`src/rtl/addsub_pkg.sv`:
```
// -----------------------------------------------------------------------------
// addsub_pkg
//   Shared types for the accumulator stage built around the ripple-carry
//   adder/subtractor.
//   - op_e    : operation encoding carried on the 'op' input
//   - state_e : handshake FSM states of addsub_accumulator
// -----------------------------------------------------------------------------
package addsub_pkg;

    typedef enum logic [1:0] {
        OP_LOAD  = 2'b00,
        OP_ADD   = 2'b01,
        OP_SUB   = 2'b10,
        OP_CLEAR = 2'b11
    } op_e;

    typedef enum logic [1:0] {
        ST_IDLE = 2'b00,
        ST_EXEC = 2'b01,
        ST_RESP = 2'b10
    } state_e;

endpackage : addsub_pkg

```
`src/rtl/addsub_flag_unit.sv`:
```
// -----------------------------------------------------------------------------
// addsub_flag_unit
//   Combinational next-state logic for the accumulator and its flags. It takes
//   the current accumulator, the captured operand and the adder result, and
//   produces the value to be loaded at the end of EXEC.
//   Optional macro ADDSUB_ACC_SATURATE_EN: on a signed overflow of ADD/SUB,
//   clamp the accumulator to the most positive or most negative value (chosen
//   by the sign of the accumulator). The V and C flags still report the raw
//   adder outcome.
//   Ports:
//     op       in  : captured operation (op_e)
//     a        in  : current accumulator (adder A input)
//     b        in  : captured operand (adder B input)
//     s, cout  in  : adder result
//     acc_next out : accumulator value to load
//     c_next, v_next, z_next, n_next out : flag values to load
// -----------------------------------------------------------------------------
module addsub_flag_unit
    import addsub_pkg::*;
#(
    parameter int SIZE = 4
) (
    input  op_e             op,
    input  logic [SIZE-1:0] a,
    input  logic [SIZE-1:0] b,
    input  logic [SIZE-1:0] s,
    input  logic            cout,
    output logic [SIZE-1:0] acc_next,
    output logic            c_next,
    output logic            v_next,
    output logic            z_next,
    output logic            n_next
);

    logic [SIZE-1:0] bc;
    logic            v_raw;

    // Signed overflow: both effective operands share a sign and the result
    // sign differs from it.
    assign bc    = b ^ {SIZE{op == OP_SUB}};
    assign v_raw = (a[SIZE-1] == bc[SIZE-1]) && (s[SIZE-1] != a[SIZE-1]);

    always_comb begin
        // NOTE: every output gets a default first so no path can infer a latch.
        acc_next = '0;
        c_next   = 1'b0;
        v_next   = 1'b0;
        unique case (op)
            OP_LOAD: begin
                acc_next = b;
            end
            OP_ADD, OP_SUB: begin
                acc_next = s;
                c_next   = cout;
                v_next   = v_raw;
`ifdef ADDSUB_ACC_SATURATE_EN
                if (v_raw) begin
                    acc_next = a[SIZE-1] ? {1'b1, {(SIZE-1){1'b0}}}
                                         : {1'b0, {(SIZE-1){1'b1}}};
                end
`endif
            end
            OP_CLEAR: begin
                acc_next = '0;
            end
            default: begin
                acc_next = '0;
            end
        endcase
    end

    assign z_next = (acc_next == '0);
    assign n_next = acc_next[SIZE-1];

endmodule : addsub_flag_unit

```
`src/rtl/ripple_carry_adder_subtractor.sv`:
```
// -----------------------------------------------------------------------------
// ripple_carry_adder_subtractor
//   SIZE-bit ripple-carry adder/subtractor. With ctrl=0 it computes a + b.
//   With ctrl=1 it computes a - b as a + ~b + 1. For subtraction cout=1 means
//   no borrow.
//   Ports:
//     a, b  [SIZE-1:0] in  : operands
//     ctrl             in  : 0 add, 1 subtract
//     s     [SIZE-1:0] out : sum / difference (modulo 2^SIZE)
//     cout             out : carry out of the msb
// -----------------------------------------------------------------------------
module ripple_carry_adder_subtractor #(
    parameter int SIZE = 4
) (
    input  logic [SIZE-1:0] a,
    input  logic [SIZE-1:0] b,
    input  logic            ctrl,
    output logic [SIZE-1:0] s,
    output logic            cout
);

    logic [SIZE-1:0] bc;
    logic [SIZE:0]   carry;

    // Inverting b and injecting ctrl as carry-in turns the adder into a - b.
    assign bc       = b ^ {SIZE{ctrl}};
    assign carry[0] = ctrl;

    for (genvar i = 0; i < SIZE; i++) begin : g_bit
        assign s[i]       = a[i] ^ bc[i] ^ carry[i];
        assign carry[i+1] = (a[i] & bc[i]) | (carry[i] & (a[i] ^ bc[i]));
    end

    assign cout = carry[SIZE];

endmodule : ripple_carry_adder_subtractor

```
`src/rtl/addsub_accumulator.sv`:
```
// -----------------------------------------------------------------------------
// addsub_accumulator
//   Accumulator stage around ripple_carry_adder_subtractor. It accepts one
//   op + operand per input handshake, executes for one cycle, then presents
//   acc and flags on the output handshake. Throughput is one op per 3 cycles.
//   Optional macro ADDSUB_ACC_SATURATE_EN: saturating ADD/SUB
//   (see addsub_flag_unit).
//   Ports:
//     clk, rst_n          : clock, synchronous active-low reset
//     in_valid / in_ready : input handshake
//     op [1:0]            : 00 LOAD, 01 ADD, 10 SUB, 11 CLEAR
//     operand [SIZE-1:0]  : operand for LOAD/ADD/SUB
//     out_valid/out_ready : output handshake
//     acc [SIZE-1:0]      : accumulator
//     flag_c/v/z/n        : carry (no-borrow on SUB), overflow, zero, negative
// -----------------------------------------------------------------------------
module addsub_accumulator
    import addsub_pkg::*;
#(
    parameter int SIZE = 4
) (
    input  logic            clk,
    input  logic            rst_n,
    input  logic            in_valid,
    output logic            in_ready,
    input  logic [1:0]      op,
    input  logic [SIZE-1:0] operand,
    output logic            out_valid,
    input  logic            out_ready,
    output logic [SIZE-1:0] acc,
    output logic            flag_c,
    output logic            flag_v,
    output logic            flag_z,
    output logic            flag_n
);

    state_e          state, state_n;
    op_e             op_q;
    logic [SIZE-1:0] opnd_q;

    logic [SIZE-1:0] sum;
    logic            cout;
    logic [SIZE-1:0] acc_next;
    logic            c_next, v_next, z_next, n_next;

    // in_ready is gated by rst_n so it stays low for the whole reset window.
    assign in_ready  = (state == ST_IDLE) && rst_n;
    assign out_valid = (state == ST_RESP);

    ripple_carry_adder_subtractor #(.SIZE(SIZE)) u_addsub (
        .a    (acc),
        .b    (opnd_q),
        .ctrl (op_q == OP_SUB),
        .s    (sum),
        .cout (cout)
    );

    addsub_flag_unit #(.SIZE(SIZE)) u_flags (
        .op       (op_q),
        .a        (acc),
        .b        (opnd_q),
        .s        (sum),
        .cout     (cout),
        .acc_next (acc_next),
        .c_next   (c_next),
        .v_next   (v_next),
        .z_next   (z_next),
        .n_next   (n_next)
    );

    always_comb begin
        state_n = state;
        unique case (state)
            ST_IDLE: if (in_valid)  state_n = ST_EXEC;
            ST_EXEC:                state_n = ST_RESP;
            ST_RESP: if (out_ready) state_n = ST_IDLE;
            default:                state_n = ST_IDLE;
        endcase
    end

    // NOTE: sequential state uses non-blocking assignments; reset is sampled
    // on the clock edge (synchronous), so it wins over any in-flight EXEC update.
    always_ff @(posedge clk) begin
        if (!rst_n) begin
            state  <= ST_IDLE;
            acc    <= '0;
            flag_c <= 1'b0;
            flag_v <= 1'b0;
            flag_z <= 1'b1;
            flag_n <= 1'b0;
        end else begin
            state <= state_n;
            if (state == ST_EXEC) begin
                acc    <= acc_next;
                flag_c <= c_next;
                flag_v <= v_next;
                flag_z <= z_next;
                flag_n <= n_next;
            end
        end
    end

    // NOTE: the captured op/operand are pure datapath and need no reset; they
    // are only consumed in EXEC, which is always preceded by a capture.
    always_ff @(posedge clk) begin
        if (state == ST_IDLE && in_valid) begin
            op_q   <= op_e'(op);
            opnd_q <= operand;
        end
    end

endmodule : addsub_accumulator

```
`config.mk`:
```
export PLATFORM = ihp-sg13g2
export DESIGN_NAME = addsub_accumulator
export DESIGN_NICKNAME = d
export VERILOG_FILES = /design/src/rtl/addsub_pkg.sv /design/src/rtl/addsub_flag_unit.sv /design/src/rtl/ripple_carry_adder_subtractor.sv /design/src/rtl/addsub_accumulator.sv
export SDC_FILE = /design/constraint.sdc
export NUM_CORES = 1
export LEC_CHECK = 0
export ABC_CLOCK_PERIOD_IN_PS = 1900
export BUFFER_PORTS_ARGS = -buffer_cell sg13g2_buf_2
export CORE_AREA = 24 24 87 90
export DETAILED_ROUTE_END_ITERATION = 8
export DIE_AREA = 0 0 111 114
export HOLD_SLACK_MARGIN = 0.06
export PLACE_DENSITY = 0.8
export SLEW_MARGIN = 5
export SYNTH_ARGS = -nofsm -noshare
export SYNTH_HDL_FRONTEND = slang
export SYNTH_SLANG_ARGS = --single-unit
```
`constraint.sdc`:
```
create_clock -name clk -period 1.9 [get_ports clk]
set_clock_uncertainty 0.1 [all_clocks]
set_input_delay 0.19 -clock clk [delete_from_list [all_inputs] [get_ports clk]]
set_output_delay 0.19 -clock clk [all_outputs]
set_load 0.005 [all_outputs]
```
`ihp-sg13g2_excerpts/config.mk`:
```
# Excerpt of ihp-sg13g2/config.mk
# A value set with ?= is a default, which the design's own settings replace.
export DONT_USE_CELLS += \
sg13g2_lgcp_1 \
sg13g2_sighold \
sg13g2_slgcp_1 \
sg13g2_dfrbp_2
export IO_PLACER_V ?= Metal2
export IO_PLACER_H ?= Metal3
export CORE_MARGIN ?= 17.5
export PLACE_DENSITY ?= 0.65
export MIN_ROUTING_LAYER    ?= Metal2
export MAX_ROUTING_LAYER    ?= Metal5
```
`ihp-sg13g2_excerpts/tech.lef`:
```
# Excerpt of ihp-sg13g2/lef/sg13g2_tech.lef
LAYER Metal1
  TYPE ROUTING ;
  DIRECTION HORIZONTAL ;
  PITCH 0.42 ;
  WIDTH 0.16 ;
END Metal1
LAYER Metal2
  TYPE ROUTING ;
  DIRECTION VERTICAL ;
  PITCH 0.48 ;
  WIDTH 0.20 ;
END Metal2
LAYER Metal3
  TYPE ROUTING ;
  DIRECTION HORIZONTAL ;
  PITCH 0.42 ;
  WIDTH 0.20 ;
END Metal3
LAYER Metal4
  TYPE ROUTING ;
  DIRECTION VERTICAL ;
  PITCH 0.48 ;
  WIDTH 0.20 ;
END Metal4
LAYER Metal5
  TYPE ROUTING ;
  DIRECTION HORIZONTAL ;
  PITCH 0.42 ;
  WIDTH 0.20 ;
END Metal5
# Excerpt of ihp-sg13g2/lef/sg13g2_stdcell.lef
SITE CoreSite
  CLASS CORE ;
  SIZE 0.48 BY 3.78 ;
END CoreSite
```
`ihp-sg13g2_excerpts/setRC.tcl`:
```
# Excerpt of ihp-sg13g2/setRC.tcl
# kohm/um and pF/um, for estimates until the routed wires are extracted.
set_layer_rc -layer Metal2 -resistance 2.53519E-03 -capacitance 1.69121E-04
set_layer_rc -layer Metal3 -resistance 1.54329E-03 -capacitance 1.82832E-04
set_layer_rc -layer Metal4 -resistance 6.31424E-04 -capacitance 1.66454E-04
set_layer_rc -layer Metal5 -resistance 6.84051E-04 -capacitance 8.57431E-05
set_wire_rc -signal -resistance 2.07259E-03 -capacitance 1.73072E-04
set_wire_rc -clock -resistance 2.48603E-03 -capacitance 1.44812E-04
```
`ihp-sg13g2_excerpts/cells.lib`:
```
/* Parts of the Liberty data used for synthesis and timing (excerpt, values as in the source).
   Cells: for some kinds of gate, the type with the most total area after synthesis of the first
   run. Some cells of the worst setup path after synthesis of the first run are included. Some of
   that path's arcs have their delay table, with only the index points near the path's slews and
   loads. Other cells, attributes and tables are omitted. */
/* ihp-sg13g2/lib/sg13g2_stdcell_typ_1p20V_25C.lib */
library (sg13g2_stdcell_typ_1p20V_25C) {
  delay_model : table_lookup;
  capacitive_load_unit (1,pf);
  leakage_power_unit : "1pW";
  time_unit : "1ns";
  voltage_unit : "1V";
  input_threshold_pct_fall : 50;
  input_threshold_pct_rise : 50;
  nom_temperature : 25;
  nom_voltage : 1.2;
  output_threshold_pct_fall : 50;
  output_threshold_pct_rise : 50;
  slew_lower_threshold_pct_fall : 20;
  slew_lower_threshold_pct_rise : 20;
  slew_upper_threshold_pct_fall : 80;
  slew_upper_threshold_pct_rise : 80;
  operating_conditions (sg13g2_stdcell_typ_1p20V_25C) {
    process : 1;
    temperature : 25;
    voltage : 1.2;
  }
  lu_table_template (TIMING_DELAY_7x7ds1) {
    variable_1 : input_net_transition;
    variable_2 : total_output_net_capacitance;
  }
  cell (sg13g2_a21oi_1) {
    area : 9.072;
    cell_leakage_power : 114.477;
    pin (Y) {
      direction : "output";
      function : "!((A1*A2)+B1)";
      max_capacitance : 0.3;
    }
    pin (A1) {
      direction : "input";
      capacitance : 0.00301392;
    }
    pin (A2) {
      direction : "input";
      capacitance : 0.00304949;
    }
    pin (B1) {
      direction : "input";
      capacitance : 0.00287829;
    }
  }
  cell (sg13g2_and3_1) {
    area : 12.7008;
    pin (X) {
      direction : "output";
      function : "(A*B*C)";
      max_capacitance : 0.3;
      timing () {
        related_pin : "B";
        timing_sense : positive_unate;
        timing_type : combinational;
        cell_fall (TIMING_DELAY_7x7ds1) {
          index_1 ("0.0966, 0.174");
          index_2 ("0.001, 0.0234, 0.039");
          values ( \
            "0.102498, 0.161188, 0.196473", \
            "0.126763, 0.187159, 0.222501" \
          );
        }
      }
    }
    pin (A) {
      direction : "input";
      capacitance : 0.00253572;
    }
    pin (B) {
      direction : "input";
      capacitance : 0.00251441;
    }
    pin (C) {
      direction : "input";
      capacitance : 0.00252248;
    }
  }
  cell (sg13g2_dfrbpq_1) {
    area : 48.9888;
    cell_leakage_power : 510.516;
    pin (Q) {
      direction : "output";
      function : "IQ";
      max_capacitance : 0.3;
    }
    pin (CLK) {
      direction : "input";
      capacitance : 0.00276968;
    }
    pin (D) {
      direction : "input";
      capacitance : 0.00141962;
    }
    pin (RESET_B) {
      direction : "input";
      capacitance : 0.00508666;
    }
    ff (IQ,IQN) {
      clear : "RESET_B'";
      clocked_on : "CLK";
      next_state : "D";
    }
  }
  cell (sg13g2_mux2_1) {
    area : 18.144;
    cell_leakage_power : 246.339;
    pin (X) {
      direction : "output";
      function : "(!S*A0)+(S*A1)";
      max_capacitance : 0.3;
    }
    pin (A0) {
      direction : "input";
      capacitance : 0.00278055;
    }
    pin (A1) {
      direction : "input";
      capacitance : 0.00288461;
    }
    pin (S) {
      direction : "input";
      capacitance : 0.00505031;
    }
  }
  cell (sg13g2_nand3_1) {
    area : 9.072;
    pin (Y) {
      direction : "output";
      function : "!(A*B*C)";
      max_capacitance : 0.3;
      timing () {
        related_pin : "C";
        timing_sense : negative_unate;
        timing_type : combinational;
        cell_fall (TIMING_DELAY_7x7ds1) {
          index_1 ("0.0966, 0.174, 0.3294");
          index_2 ("0.001, 0.0234");
          values ( \
            "0.0828929, 0.223763", \
            "0.099889, 0.250183", \
            "0.123249, 0.295429" \
          );
        }
      }
    }
    pin (A) {
      direction : "input";
      capacitance : 0.00287977;
    }
    pin (B) {
      direction : "input";
      capacitance : 0.00300949;
    }
    pin (C) {
      direction : "input";
      capacitance : 0.00297917;
    }
  }
  cell (sg13g2_nor2b_1) {
    area : 9.072;
    cell_leakage_power : 130.258;
    pin (Y) {
      direction : "output";
      function : "!(A+!B_N)";
      max_capacitance : 0.3;
    }
    pin (A) {
      direction : "input";
      capacitance : 0.00292348;
    }
    pin (B_N) {
      direction : "input";
      capacitance : 0.00226593;
    }
  }
  cell (sg13g2_nor2b_2) {
    area : 12.7008;
    pin (Y) {
      direction : "output";
      function : "!(A+!B_N)";
      max_capacitance : 0.6;
      timing () {
        related_pin : "B_N";
        timing_sense : positive_unate;
        timing_type : combinational;
        cell_rise (TIMING_DELAY_7x7ds1) {
          index_1 ("0.0186, 0.0966");
          index_2 ("0.001, 0.0468");
          values ( \
            "0.0785573, 0.213982", \
            "0.116584, 0.252127" \
          );
        }
      }
    }
    pin (A) {
      direction : "input";
      capacitance : 0.00567165;
    }
    pin (B_N) {
      direction : "input";
      capacitance : 0.00268047;
    }
  }
  cell (sg13g2_o21ai_1) {
    area : 9.072;
    cell_leakage_power : 126.64;
    pin (Y) {
      direction : "output";
      function : "!((A1+A2)*B1)";
      max_capacitance : 0.3;
      timing () {
        related_pin : "A1";
        timing_sense : negative_unate;
        timing_type : combinational;
        cell_rise (TIMING_DELAY_7x7ds1) {
          index_1 ("0.0186, 0.0966");
          index_2 ("0.001, 0.0234");
          values ( \
            "0.0668415, 0.223627", \
            "0.0953483, 0.256032" \
          );
        }
      }
    }
    pin (A1) {
      direction : "input";
      capacitance : 0.00337155;
    }
    pin (A2) {
      direction : "input";
      capacitance : 0.0033406;
    }
    pin (B1) {
      direction : "input";
      capacitance : 0.00320963;
    }
  }
}
```
==> Word-level counts from Yosys, hierarchy flattened <==
Cells that the tools add are included.
{ "totals": {"out_inout_bits": 10, "in_bits": 10, "elab_cells": 52, "ff_bits": 16} }
{ "classes": {"reduce_logical": 8, "n_bitwise": 21, "n_eq_ne": 9, "muxes": 6} }
{ "ops": {"columns": ["operator", "n"], "rows": [
  ["$pmux 4 s3", 1],
  ["$and 1x1->1", 8],
  ["$xor 1x1->1", 8],
  ["$eq 2x2->1 const B", 3],
  ["$pmux 2 s3", 1],
  ["$eq 2x1->1 const B", 2],
  ["$logic_not 2->1", 2],
  ["$logic_not 4->1", 1],
  ["$mux 2", 2],
  ["$or 1x1->1", 4],
  ["$xor 4x4->4", 1],
  ["$logic_and 1x1->1", 3],
  ["$mux 1", 2],
  ["$ne 2x1->1 const B", 1],
  ["$ne 2x2->1 const B", 1],
  ["$reduce_and 2->1", 1],
  ["$reduce_or 2->1", 1],
  ["$eq 1x1->1", 1],
  ["$ne 1x1->1", 1]
]} }

==> Depth between registers and ports, before layout <==
Gate-level depths: netlist of the first run.
{ "depth": {"depth_word": 13, "depth_mapped": 9, "ltp_nobuf": 7} }

==> By module <==
A second synthesis of the first run with hierarchy kept.
{ "unflattened": {"cells_unflattened": 134, "hier_area_um2": 2101.0} }
{ "modules_own_cells": {"columns": ["module", "instances", "seq_area_each_um2", "cells_per_inst", "area_per_inst_um2"], "rows": [
  ["addsub_accumulator", 1, 783.8, 51, 1233.8],
  ["ripple_carry_adder_subtractor", 1, 0.0, 47, 533.4],
  ["addsub_flag_unit", 1, 0.0, 36, 333.8]
]} }

==> Worst setup path after synthesis of the first run <==
OpenSTA, ideal clock, no wires.
{ "synth_path": {"path_type": "register to register", "start": "register op_q[1]", "end": "register flag_v", "t_arrival_ns": 1.024, "t_required_ns": 1.675, "period_less_slack_ns": 1.249, "setup_slack_ns": 0.651, "path_buffers": 0, "path_stages_with_launch": 8, "setup_ns": 0.125, "cell_sequence": "dfrbpq_1 > nor2b_2 > nor2_2 > o21ai_1 > nand3_1 > and3_1 > nor4_1 > o21ai_1"} }
{ "synth_between": {"elab_chain_len": 13, "elab_cells_between_ends": 22, "cone_classes": "4 x eq/ne; 1 x mux; 15 x bitwise; 2 x reduce/logical"} }
{ "synth_lines": {"columns": ["item", "line", "rtl"], "rows": [
  ["from (decl)", "addsub_accumulator.sv:38", "op_e op_q;"],
  ["from (signal assigned)", "addsub_accumulator.sv:107", "op_q <= op_e'(op);"],
  ["$eq 2x2->1", "addsub_flag_unit.sv:40, addsub_flag_unit.sv:48, addsub_accumulator.sv:53", null],
  ["$xor 4x4->4", "addsub_flag_unit.sv:40, ripple_carry_adder_subtractor.sv:26", null],
  ["$xor 1x1->1", "ripple_carry_adder_subtractor.sv:31", "assign carry[i+1] = (a[i] & bc[i]) | (carry[i] & (a[i] ^ bc[i]));"],
  ["$and 1x1->1", "ripple_carry_adder_subtractor.sv:31", null],
  ["$or 1x1->1", "ripple_carry_adder_subtractor.sv:31", null],
  ["$and 1x1->1", "ripple_carry_adder_subtractor.sv:31", null],
  ["$or 1x1->1", "ripple_carry_adder_subtractor.sv:31", null],
  ["$and 1x1->1", "ripple_carry_adder_subtractor.sv:31", null],
  ["$or 1x1->1", "ripple_carry_adder_subtractor.sv:31", null],
  ["$xor 1x1->1", "ripple_carry_adder_subtractor.sv:30", "assign s[i] = a[i] ^ bc[i] ^ carry[i];"],
  ["$ne 1x1->1", "addsub_flag_unit.sv:41", "assign v_raw = (a[SIZE-1] == bc[SIZE-1]) && (s[SIZE-1] != a[SIZE-1]);"],
  ["$logic_and 1x1->1", "addsub_flag_unit.sv:41", null],
  ["$mux 1 (*)", "addsub_flag_unit.sv:48", "unique case (op)"],
  ["to (signal assigned)", "addsub_accumulator.sv:96", "flag_v <= v_next;"],
  ["to (decl)", "addsub_accumulator.sv:32", "output logic flag_v,"]
]} }
Mark *: on every way between the ends. The rest lies on a longest branch, timed or not.
A chain may end at the register's enable or synchronous reset.

==> Final worst setup path of the first run <==
Same ends and word-level chain as after synthesis.

==> Use of the excerpt's cells after synthesis of the first run <==
{ "synth_cells_by_type": {"columns": ["cell", "n", "area_um2"], "rows": [
  ["dfrbpq_1", 15, 734.8],
  ["mux2_1", 9, 163.3],
  ["o21ai_1", 15, 136.1],
  ["a21oi_1", 12, 108.9],
  ["nor2b_1", 10, 90.7],
  ["nand3_1", 9, 81.6],
  ["and3_1", 2, 25.4],
  ["nor2b_2", 1, 12.7],
  ["other types (21)", 92, 856.2],
  ["all cells", 165, 2209.7]
]} }

==> Slew, load and delay along the worst setup path after synthesis of the first run <==
OpenSTA, ideal clock, no wires.
{ "synth_path_start": {"path_type": "register to register", "launch_clk_at_ns": 0.0000} }
{ "synth_arcs": {"columns": ["cell", "arc", "edge_in_out", "in_slew_ns", "load_pF", "cell_delay_ns", "out_arrival_ns"], "rows": [
  ["dfrbpq_1", "CLK -> Q", "rise -> rise", 0.0000, 0.0097, 0.1727, 0.1727],
  ["nor2b_2", "B_N -> Y", "rise -> rise", 0.0507, 0.0232, 0.1599, 0.3326],
  ["nor2_2", "B -> Y", "rise -> fall", 0.1162, 0.0064, 0.0539, 0.3865],
  ["o21ai_1", "A1 -> Y", "fall -> rise", 0.0355, 0.0125, 0.1536, 0.5401],
  ["nand3_1", "C -> Y", "rise -> fall", 0.1593, 0.0084, 0.1454, 0.6855],
  ["and3_1", "B -> X", "fall -> fall", 0.1066, 0.0030, 0.1110, 0.7965],
  ["nor4_1", "A -> Y", "fall -> rise", 0.0241, 0.0035, 0.1470, 0.9435],
  ["o21ai_1", "A1 -> Y", "rise -> fall", 0.1220, 0.0014, 0.0808, 1.0242]
]} }
{ "synth_capture": {"t_arrival_ns": 1.0242, "t_required_ns": 1.6748, "setup_slack_ns": 0.6506} }

==> metrics, run 1 <==
register bit total from synthesis=15; CP Cell Sequence=nor2b_2 > nor2_2 > o21ai_1 > nand3_1 > and3_1 > nor4_1 > o21ai_1; ratio of cells with drive above 1 in the final layout=12.7%; die area=approximately 13,000 um2; Clk pwr share=13.4%; Cells after Synth=165; n_diodes=0; non-filler cells in the finished layout=205; syn avg cell area=13.4 um2; worst path bufs/invs=0; initial antenna violation count=0; cts repair resizes=0; minimum clock period=1560 ps; grt total ovfl=0; fin util=66.5%; WL/cell=~21 um; LEAKAGE=0.0903 uW; Post-CTS Hold Fix Bufs=1; Flop pwr share=53.4%; Routed Antenna Nets=0; status=complete, no violations; critical path required time=between 1500 and 2000 ps; # DRC=0; hpwl dp=3480 um; vias in the first global route=1,214; f_max=642 MHz; Top FF cell, synth=dfrbpq_1; first-pass GRT wire length=a little over 7000 um; RSZ-0062 raised after global routing=no; largest cells by area after synthesis=dfrbpq_1 (33%), mux2_1 (7.4%), o21ai_1 (6.2%); RR Endpoint=flag_v; pins over their fanout limit=0; Starting Density=58.1%; synthesized cell area=2210 um2; sequential area share after synthesis=33.3%; Worst VDD drop=3.20 mV; commonest non-fill, non-tap cells in the layout=buf_2 (24), o21ai_1 (15), dfrbpq_1 (15), tiehi (15), buf_1 (14); Reg-to-Reg Start=op_q[1]; chip height=114 um; largest net degree at the start of global routing=9; global placement routability congestion=0.472; Placed Area=2460 um2; CP Capture Type=flip-flop; Net Switching=approximately 270 uW; flop2flop setup slack=340 ps; CTS Buf Count=5; Final Hold Fails=0; TNS Setup=0 ps; DR vias=approximately 1,300; Hold Path Stages=2; Tapcell Cnt=0; Internal=about 650 uW; max-slew violations=0; Fill cells=204; multi-input logic area=1310 um2; CP most frequent cell=o21ai_1; Std-Cell Rows=16; clk slew on worst S/H paths=50 ps; # IOs=20; max_slew headroom=89.3%; Yosys cell types=29; CTS tree=done; Vias/cell=6.11; Sequential Area=735 um2; drt first pass iters=4; worst-path fanout max=8; Root Driver=buf_2; total clock sinks=15; Final Instance Area=2530 um2; Synth-to-Final Area Change=14.4%; Layout Nets=216; initial drt markers=122; Synth area leader=dfrbpq_1; period utilization=about four fifths; Core Region=around 3800 um2; Comb pwr share=33.2%; post-synth top area share=33.3%; switching share of power=29.3%; Max Buffers Root-to-Sink=2; Worst Reg2Reg Path Length in Cells=7; Worst-Margin Slew=269 ps; slowest CP cell=dfrbpq_1; Post-CTS Setup Inserts=0; Post-Place Cells=198; Critical Path AT=roughly 1500 ps; WL final=between 4000 and 5000 um; PD cells=361 nW/um2; most common cell after layout, fill and taps aside=buf_2; WS Path Type=flip-flop to flip-flop; Min-Delay Startpoint=rst_n; PortBufs=19; startpoint class of the critical path=flip-flop; final setup violating endpoints=0; Crit path max-delay family=simple AND/OR/NAND/NOR gates; Worst Hold Path EP=acc[2]; Die Wd=111 um; H-tree levels=2; Crit path largest cell delay=250 ps; Min-Delay Path Class=input pin to flip-flop; gr usage total=5.22%; Max Cap Viol=0; clock latency on the worst-skew pair=~180 ps; Yosys Warn Count=1
metrics by stage:
| step | worst slack (ps) | hold WS, ps | power (uW) |
|---|---|---|---|
| CTS | 346 | 85.7 | 914 |
| global route | 176 | 73.7 | 972 |
| finish | 342 | 94.9 | 914 |
| detailed placement | 372 | 182 | 790 |
| global placement | 405 | 188 | 782 |
| floorplan | 651 | 173 | 722 |
power by group through the flow:
stage                     clock network [uW]  registers [uW]  logic, uW
after CTS                                126             488        299
after global placement                     0             492        290
final                                    122             488        304
after floorplan                            0             479        243
after global routing                     141             492        339
after detailed placement                   0             494        296
flip-flops by register name, summed over array words and instances (netlist names):
signal / count
op_q: 2
acc: 4
flag_v: 1
opnd_q: 4
state: 2
flag_z: 1
flag_c: 1
kinds of logic after synthesis:
kind of cell / Yosys count / synth area share (%)
and+or+nand+nor: 75 / 30.5
other: 1 / 0.328
DFF: 15 / 33.3
buffers and inverters: 21 / 7.31
muxes: 9 / 7.39
AOI/OAI and AO/OA: 40 / 18.5
xor gates and xnor gates: 4 / 2.63
synth_stat cells, drive strengths merged (5+ instances only):
master,instances
a21oi,12
nor2b,11
inv,7
a22oi,6
buf,14
dfrbpq,15
nor2,13
mux2,9
nand3,9
nand2,12
nand2b,8
o21ai,15
nor3,5
a221oi,6
layout make-up:
type | instances | share of cell area [%]
Tie cell | 15 | 4.30
Clock inverter | 1 | 0.215
Inverter | 7 | 1.51
Sequential cell | 15 | 29.1
Clock buffer | 5 | 1.79
Timing Repair Buffer | 34 | 11.5
Multi-Input combinational cell | 128 | 51.6
layer usage:
layer / vias to the layer above / wire (um) / global-route usage, %
Metal1: 651 / - / -
Metal2: 551 / 2360 / 14.3
Metal3: 51 / 1790 / 7.50
Metal4: 0 / 258 / 0
Metal5: - / 0 / 0
how the worst max path moves through the flow:
stage | start | endpoint | slack [ps] | depth (start not counted)
final | op_q[1] | flag_v | 340 | 7
after CTS | op_q[1] | flag_z | 350 | 8
after global routing | op_q[1] | flag_z | 180 | 7
after global placement | op_q[1] | flag_z | 410 | 8
after floorplan | op_q[1] | flag_v | 650 | 7
after detailed placement | op_q[1] | flag_z | 370 | 8
(Power assumes the default switching activity.)
==> run 2: changes to the inputs <==
--- a/config.mk
+++ b/config.mk
@@ -5,13 +5,13 @@
 export SDC_FILE = /design/constraint.sdc
 export NUM_CORES = 1
 export LEC_CHECK = 0
-export ABC_CLOCK_PERIOD_IN_PS = 1900
+export ABC_CLOCK_PERIOD_IN_PS = 1300
 export BUFFER_PORTS_ARGS = -buffer_cell sg13g2_buf_2
-export CORE_AREA = 24 24 87 90
+export CORE_MARGIN = 24
+export CORE_UTILIZATION = 52
 export DETAILED_ROUTE_END_ITERATION = 8
-export DIE_AREA = 0 0 111 114
 export HOLD_SLACK_MARGIN = 0.06
-export PLACE_DENSITY = 0.8
+export PLACE_DENSITY = 0.77
 export SLEW_MARGIN = 5
 export SYNTH_ARGS = -nofsm -noshare
 export SYNTH_HDL_FRONTEND = slang
==> constraint.sdc (replaced) <==
create_clock -name clk -period 1.3 [get_ports clk]
set_clock_uncertainty 0.1 [all_clocks]
set_input_delay 0.13 -clock clk [delete_from_list [all_inputs] [get_ports clk]]
set_output_delay 0.13 -clock clk [all_outputs]
set_load 0.005 [all_outputs]
==> run 2 against run 1 <==
Effect of this change:
- the run now ends with negative setup slack unresolved
- via count increased by 23%
- largest power group unchanged
- register-to-register slack lost 480 ps
- wire length is 35% higher
==> metrics, run 2 (synthesis results as in run 1) <==
status=finished with violations; Core Region=3920 um2 (+3.1%); startpoint class of the critical path=flip-flop; Tapcell Cnt=0 (unchanged); flop2flop setup slack=-130 ps (-480 ps); failing checks=negative setup slack; Worst VDD drop=3.46 mV (+8.3%); largest net degree at the start of global routing=9 (unchanged); Worst-Margin Slew=275 ps (+6.25 ps); critical path required time=1270 ps (-590 ps); pre-CTS setup slack=-158 ps (-530 ps); initial antenna violation count=0 (unchanged); vias in the first global route=1,464 (+21%); Final Hold Fails=0 (unchanged); WL final=5940 um (+35%); period utilization=110% (+28 points); GRT busiest layer=Metal2; Synth-to-Final Area Change=38.6%; first-pass GRT wire length=9310 um (+28%); CTS tree=done; Metal4 Usage GRT=0.491% (+0.49 points); clock latency on the worst-skew pair=190 ps (about the same); grt total ovfl=0 (unchanged); Root Driver=buf_2; Vias/cell=6.24 (+2.1%); most common cell after layout, fill and taps aside=buf_2; gr usage total=6.66% (+1.4 points); Post-Place Cells=225 (+14%); # DRC=0 (unchanged); die area=12,800 um2 (+1.2%); Max Cap Viol=0 (unchanged); total clock sinks=15 (unchanged); DR vias=1,541 (+23%); max_slew headroom=89.0% (-0.25 points); Hold Path Stages=2 (unchanged); LEAKAGE=0.0750 uW (-17%); initial drt markers=177 (+45%); final setup violating endpoints=6 (+6); H-tree levels=2 (unchanged); chip height=113 um (-0.71%); # IOs=20 (unchanged); global placement routability congestion=0.480 (+1.8%); pins over their fanout limit=0 (unchanged); Max Buffers Root-to-Sink=2 (unchanged); global-route track usage on Metal3=8.28% (+0.78 points); drt first pass iters=4 (unchanged); PortBufs=19 (unchanged); Layout Nets=258 (+19%); max-slew violations=0 (unchanged); worst-path fanout max=4 (-4); Min-Delay Path Class=flip-flop to flip-flop; clk slew on worst S/H paths=60 ps (about the same); commonest non-fill, non-tap cells in the layout=buf_2 (36), buf_1 (31), o21ai_1 (15), tiehi (15), nand2_1 (12); Routed Antenna Nets=0 (unchanged); WS Path Type=flip-flop to flip-flop; CTS Buf Count=5 (unchanged); WL/cell=24.0 um (+12%); n_diodes=0 (unchanged); CP Capture Type=flip-flop; non-filler cells in the finished layout=247 (+20%); PD cells=505 nW/um2 (+40%); Die Wd=113 um (+2.0%); Worst Reg2Reg Path Length in Cells=9 (+2); RSZ-0062 raised after global routing=yes; slack of the critical path=-135 ps (-477 ps); biggest regs=acc (4), opnd_q (4); Metal2 Use GR=19.3% (+5.0 points); Starting Density=56.4% (-1.7 points); ratio of cells with drive above 1 in the final layout=22.7% (+10 points); Std-Cell Rows=16 (unchanged); Critical Path AT=1410 ps (-110 ps); minimum clock period=1430 ps (-123 ps); f_max=697 MHz (+8.6%); hpwl dp=4060 um (+17%)
## run 2: worst paths after layout
kind | startpoint | endpoint
min | flag_v | flag_v
min reg2reg | flag_v | flag_v
max | op_q[0] | flag_z
max reg2reg | op_q[0] | flag_z
## run 2: report_power, final
| group | switching (uW) | internal [uW] |
|---|---|---|
| clock network | 118 | 78.6 |
| registers | 38.5 | 680 |
| logic | 327 | 304 |
## run 2: cell type report
type	count	area (um2)
fill	172	856
inverter	7	39.9
clock inverter	1	5.44
timing repair buffer	76	762
clock buffer	5	45.4
sequential	15	742
tie	15	109
multi-input combinational	128	1360
## run 2: per-stage QoR
| step | area (um2) | util, % | hold WS, ps | power [uW] | setup TNS (ps) |
|---|---|---|---|---|---|
| floorplan | 2310 | - | 117 | 1050 | 0 |
| global placement | 2690 | 68.5 | 184 | 1200 | -259 |
| detailed placement | 2690 | 68.5 | 193 | 1230 | -589 |
| CTS | 3030 | 77.3 | 209 | 1500 | -228 |
| global route | 3060 | 78.1 | 227 | 1630 | -1170 |
| finish | 3060 | 78.1 | 207 | 1550 | -663 |
## run 2: routing by layer
metal	up-vias	wire [um]	share of wire, %
Metal5	-	0	0
Metal4	0	656	11
Metal3	115	2130	36
Metal2	687	3150	53
Metal1	739	-	-
## run 2: timing repair
item,4_1_cts,5_1_grt
resized for setup,20,5
hold buffers,9,0
endpoints found under the hold margin,11,0
setup endpoints to repair,6,6
pin swaps,16,7
setup buffers,5,2
## run 2: critical path, cell delays in order, from the launching register on
cell and delay (ps):
dfrbpq_2 220, buf_8 90, nor2b_2 90, nor2_2 60, o21ai_1 130, buf_2 130
nand3_1 70, a221oi_1 230, nand4_1 150, nand2_1 50
==> run 3: changes to the inputs <==
--- a/config.mk
+++ b/config.mk
@@ -8,10 +8,11 @@
 export ABC_CLOCK_PERIOD_IN_PS = 1300
 export BUFFER_PORTS_ARGS = -buffer_cell sg13g2_buf_2
 export CORE_MARGIN = 24
-export CORE_UTILIZATION = 52
+export CORE_UTILIZATION = 45
+export CTS_BUF_LIST = sg13g2_buf_4
 export DETAILED_ROUTE_END_ITERATION = 8
 export HOLD_SLACK_MARGIN = 0.06
-export PLACE_DENSITY = 0.77
+export PLACE_DENSITY = 0.68
 export SLEW_MARGIN = 5
 export SYNTH_ARGS = -nofsm -noshare
 export SYNTH_HDL_FRONTEND = slang
==> run 3 against run 2 <==
Effect of this change:
- the flow still finishes with violations (negative setup slack)
- first-iteration DRC count is 35% lower
- non-clock buffer count is 4 higher
- clock power is 30% higher
- wire length is 6.8% lower
- register-to-register slack better by 50 ps
- setup slack better by 47 ps
- final cell count is 1.6% higher
- sequential power hardly changed
- power is 1.9% higher
- critical path type unchanged
- critical endpoint is now flag_v
- largest cell class unchanged
- largest power group unchanged
==> metrics, run 3 (synthesis results as in run 1) <==
WL/cell=22.0 um (-8.3%); gr usage total=5.46% (-1.2 points); Max Buffers Root-to-Sink=2 (unchanged); minimum clock period=1390 ps (-46.9 ps); ratio of cells with drive above 1 in the final layout=19.5% (-3.2 points); failing checks=negative setup slack; initial drt markers=115 (-35%); Hold WS=199 ps (-7.44 ps); Tapcell Cnt=0 (unchanged); switching share of power=29.2% (-2.1 points); slack of the critical path=-88.0 ps (+46.9 ps); first-pass GRT wire length=8730 um (-6.2%); Root Driver=buf_4; status=finished with violations; max_slew headroom=88.0% (-1.0 points); CP Capture Type=flip-flop; Sequential Area=742 um2 (unchanged); largest net degree at the start of global routing=9 (unchanged); Min-Delay Startpoint=flag_c; vias in the first global route=1,434 (-2.0%); Net Switching=460 uW (-4.8%); f_max=720 MHz (+3.4%); grt total ovfl=0 (unchanged); CP Cell Sequence=nor2b_2 > nor2_2 > o21ai_1 > buf_1 > nand3_1 > buf_2 > nor3_2 > nor4_2 > o21ai_1; # DRC=0 (unchanged); Crit path largest cell delay=200 ps (-30 ps); Worst-Margin Slew=300 ps (+25.0 ps); most common cell after layout, fill and taps aside=buf_1; Fill cells=241 (+40%); PD cells=513 nW/um2 (+1.6%); drt first pass iters=4 (unchanged); worst path bufs/invs=2 (unchanged); CP most frequent cell=o21ai_1; startpoint class of the critical path=flip-flop; Layout Nets=262 (+1.6%); Internal=1120 uW (+5.0%); Std-Cell Rows=17 (+1); clk slew on worst S/H paths=40 ps (-20 ps); CP startpoint=op_q[1]; worst-path fanout max=5 (+1); die area=13,900 um2 (+8.8%); Flop pwr share=45.5% (-1.0 points); Crit path max-delay family=simple AND/OR/NAND/NOR gates; Critical Path AT=1340 ps (-70 ps); LEAKAGE=0.105 uW (+40%); wl on Metal2=2970 um (-5.8%); WL final=5530 um (-6.8%); Vias/cell=5.92 (-5.0%); Min-Delay Path Class=flip-flop to flip-flop; max-slew violations=0 (unchanged); total clock sinks=15 (unchanged); Die Wd=118 um (+4.3%); multi-input logic area=1350 um2 (-0.67%); global placement routability congestion=0.470 (-2.1%); Comb pwr share=38.3% (-2.5 points); commonest non-fill, non-tap cells in the layout=buf_1 (39), buf_2 (29), o21ai_1 (15), tiehi (15); period utilization=107% (-3.6 points); pins over their fanout limit=0 (unchanged); Final Hold Fails=0 (unchanged); Synth-to-Final Area Change=39.0%; Max Cap Viol=0 (unchanged); n_diodes=0 (unchanged); hpwl dp=4100 um (+1.1%); Routed Antenna Nets=0 (unchanged); Reg-to-Reg Start=op_q[1]; # IOs=20 (unchanged); Starting Density=49.1% (-7.3 points); WL Metal3=2320 um (+8.8%); WS Path Type=flip-flop to flip-flop; Metal4 Wirelength=245 um (-63%); RSZ-0062 raised after global routing=yes; fin util=68.2% (-9.9 points); initial antenna violation count=0 (unchanged); Clk pwr share=16.3% (+3.6 points); DR vias=1,487 (-3.5%); H-tree levels=2 (unchanged); critical path required time=1250 ps (-20 ps); final setup violating endpoints=5 (-1); slowest CP cell=dfrbpq_2; Worst VDD drop=5.92 mV (+71%); CTS tree=done; Core Region=4500 um2 (+15%); biggest regs=acc (4), opnd_q (4); CTS Buf Count=5 (unchanged); PortBufs=19 (unchanged); chip height=118 um (+4.3%); clock latency on the worst-skew pair=180 ps (about the same)
[run 3: cell count changes in the layout (fill, tap and decap cells not counted)]
cell,previous run,this run
a21oi_1,10,11
inv_1,7,8
buf_4,1,6
buf_2,36,29
nor2_1,11,12
buf_8,4,2
a21oi_2,2,1
nor2_2,2,1
buf_1,31,39
inv_2,1,0
[run 3: cell type report]
| type | instances | share of cell area, % |
|---|---|---|
| Timing Repair Buffer | 80 | 24.6 |
| Inverter | 7 | 1.24 |
| Sequential cell | 15 | 24.2 |
| Multi-Input combinational cell | 128 | 43.9 |
| Tie cell | 15 | 3.54 |
| Clock inverter | 1 | 0.177 |
| Clock buffer | 5 | 2.36 |
[run 3: power groups by stage]
stage	sequential, uW	combinational (uW)	clock, uW
final	716	603	256
after global routing	720	667	286
after CTS	713	546	261
after detailed placement	716	504	0
after global placement	715	492	0
after floorplan	700	355	0
[run 3: what timing repair did]
item                                   4_1_cts  5_1_grt
resized for setup                           10       13
setup endpoints to repair                    5        6
hold buffers                                 9        0
pin swaps                                    7       16
setup buffers                                4        7
endpoints found under the hold margin       10        0
[run 3: stage by stage]
step / setup TNS, ps / total power [uW] / worst slack, ps / std cells / instance area [um2]
CTS: -80.1 / 1520 / -40.7 / 247 / 2980
detailed placement: -312 / 1220 / -128 / 228 / 2690
floorplan: 0 / 1050 / 50.6 / 179 / 2310
global route: -997 / 1670 / -212 / 251 / 3070
global placement: -225 / 1210 / -72.3 / 228 / 2690
finish: -310 / 1580 / -88.0 / 251 / 3070
[run 3: worst register-to-register path: cells and delay by family (launching register included)]
| kind | cells | stage delay (ps) |
|---|---|---|
| AND/OR/NAND/NOR | 5 | 450 |
| buffers and inverters | 2 | 240 |
| AO/OA/AOI/OAI | 2 | 270 |
| flip-flops | 1 | 200 |
[run 3: worst paths after layout]
check	endpoint	slack (ps)	cells after the start
hold reg to reg	flag_c	200	2
setup / recovery	flag_v	-90	9
hold / removal	flag_c	200	2
setup reg to reg	flag_v	-90	9
[run 3: layer usage]
layer / track usage [%] / up-vias / part of all wire, %
Metal4: 0.0336 / 0 / 4.4
Metal1: - / 748 / -
Metal3: 8.66 / 50 / 42
Metal2: 13.7 / 689 / 54
Metal5: 0 / - / 0
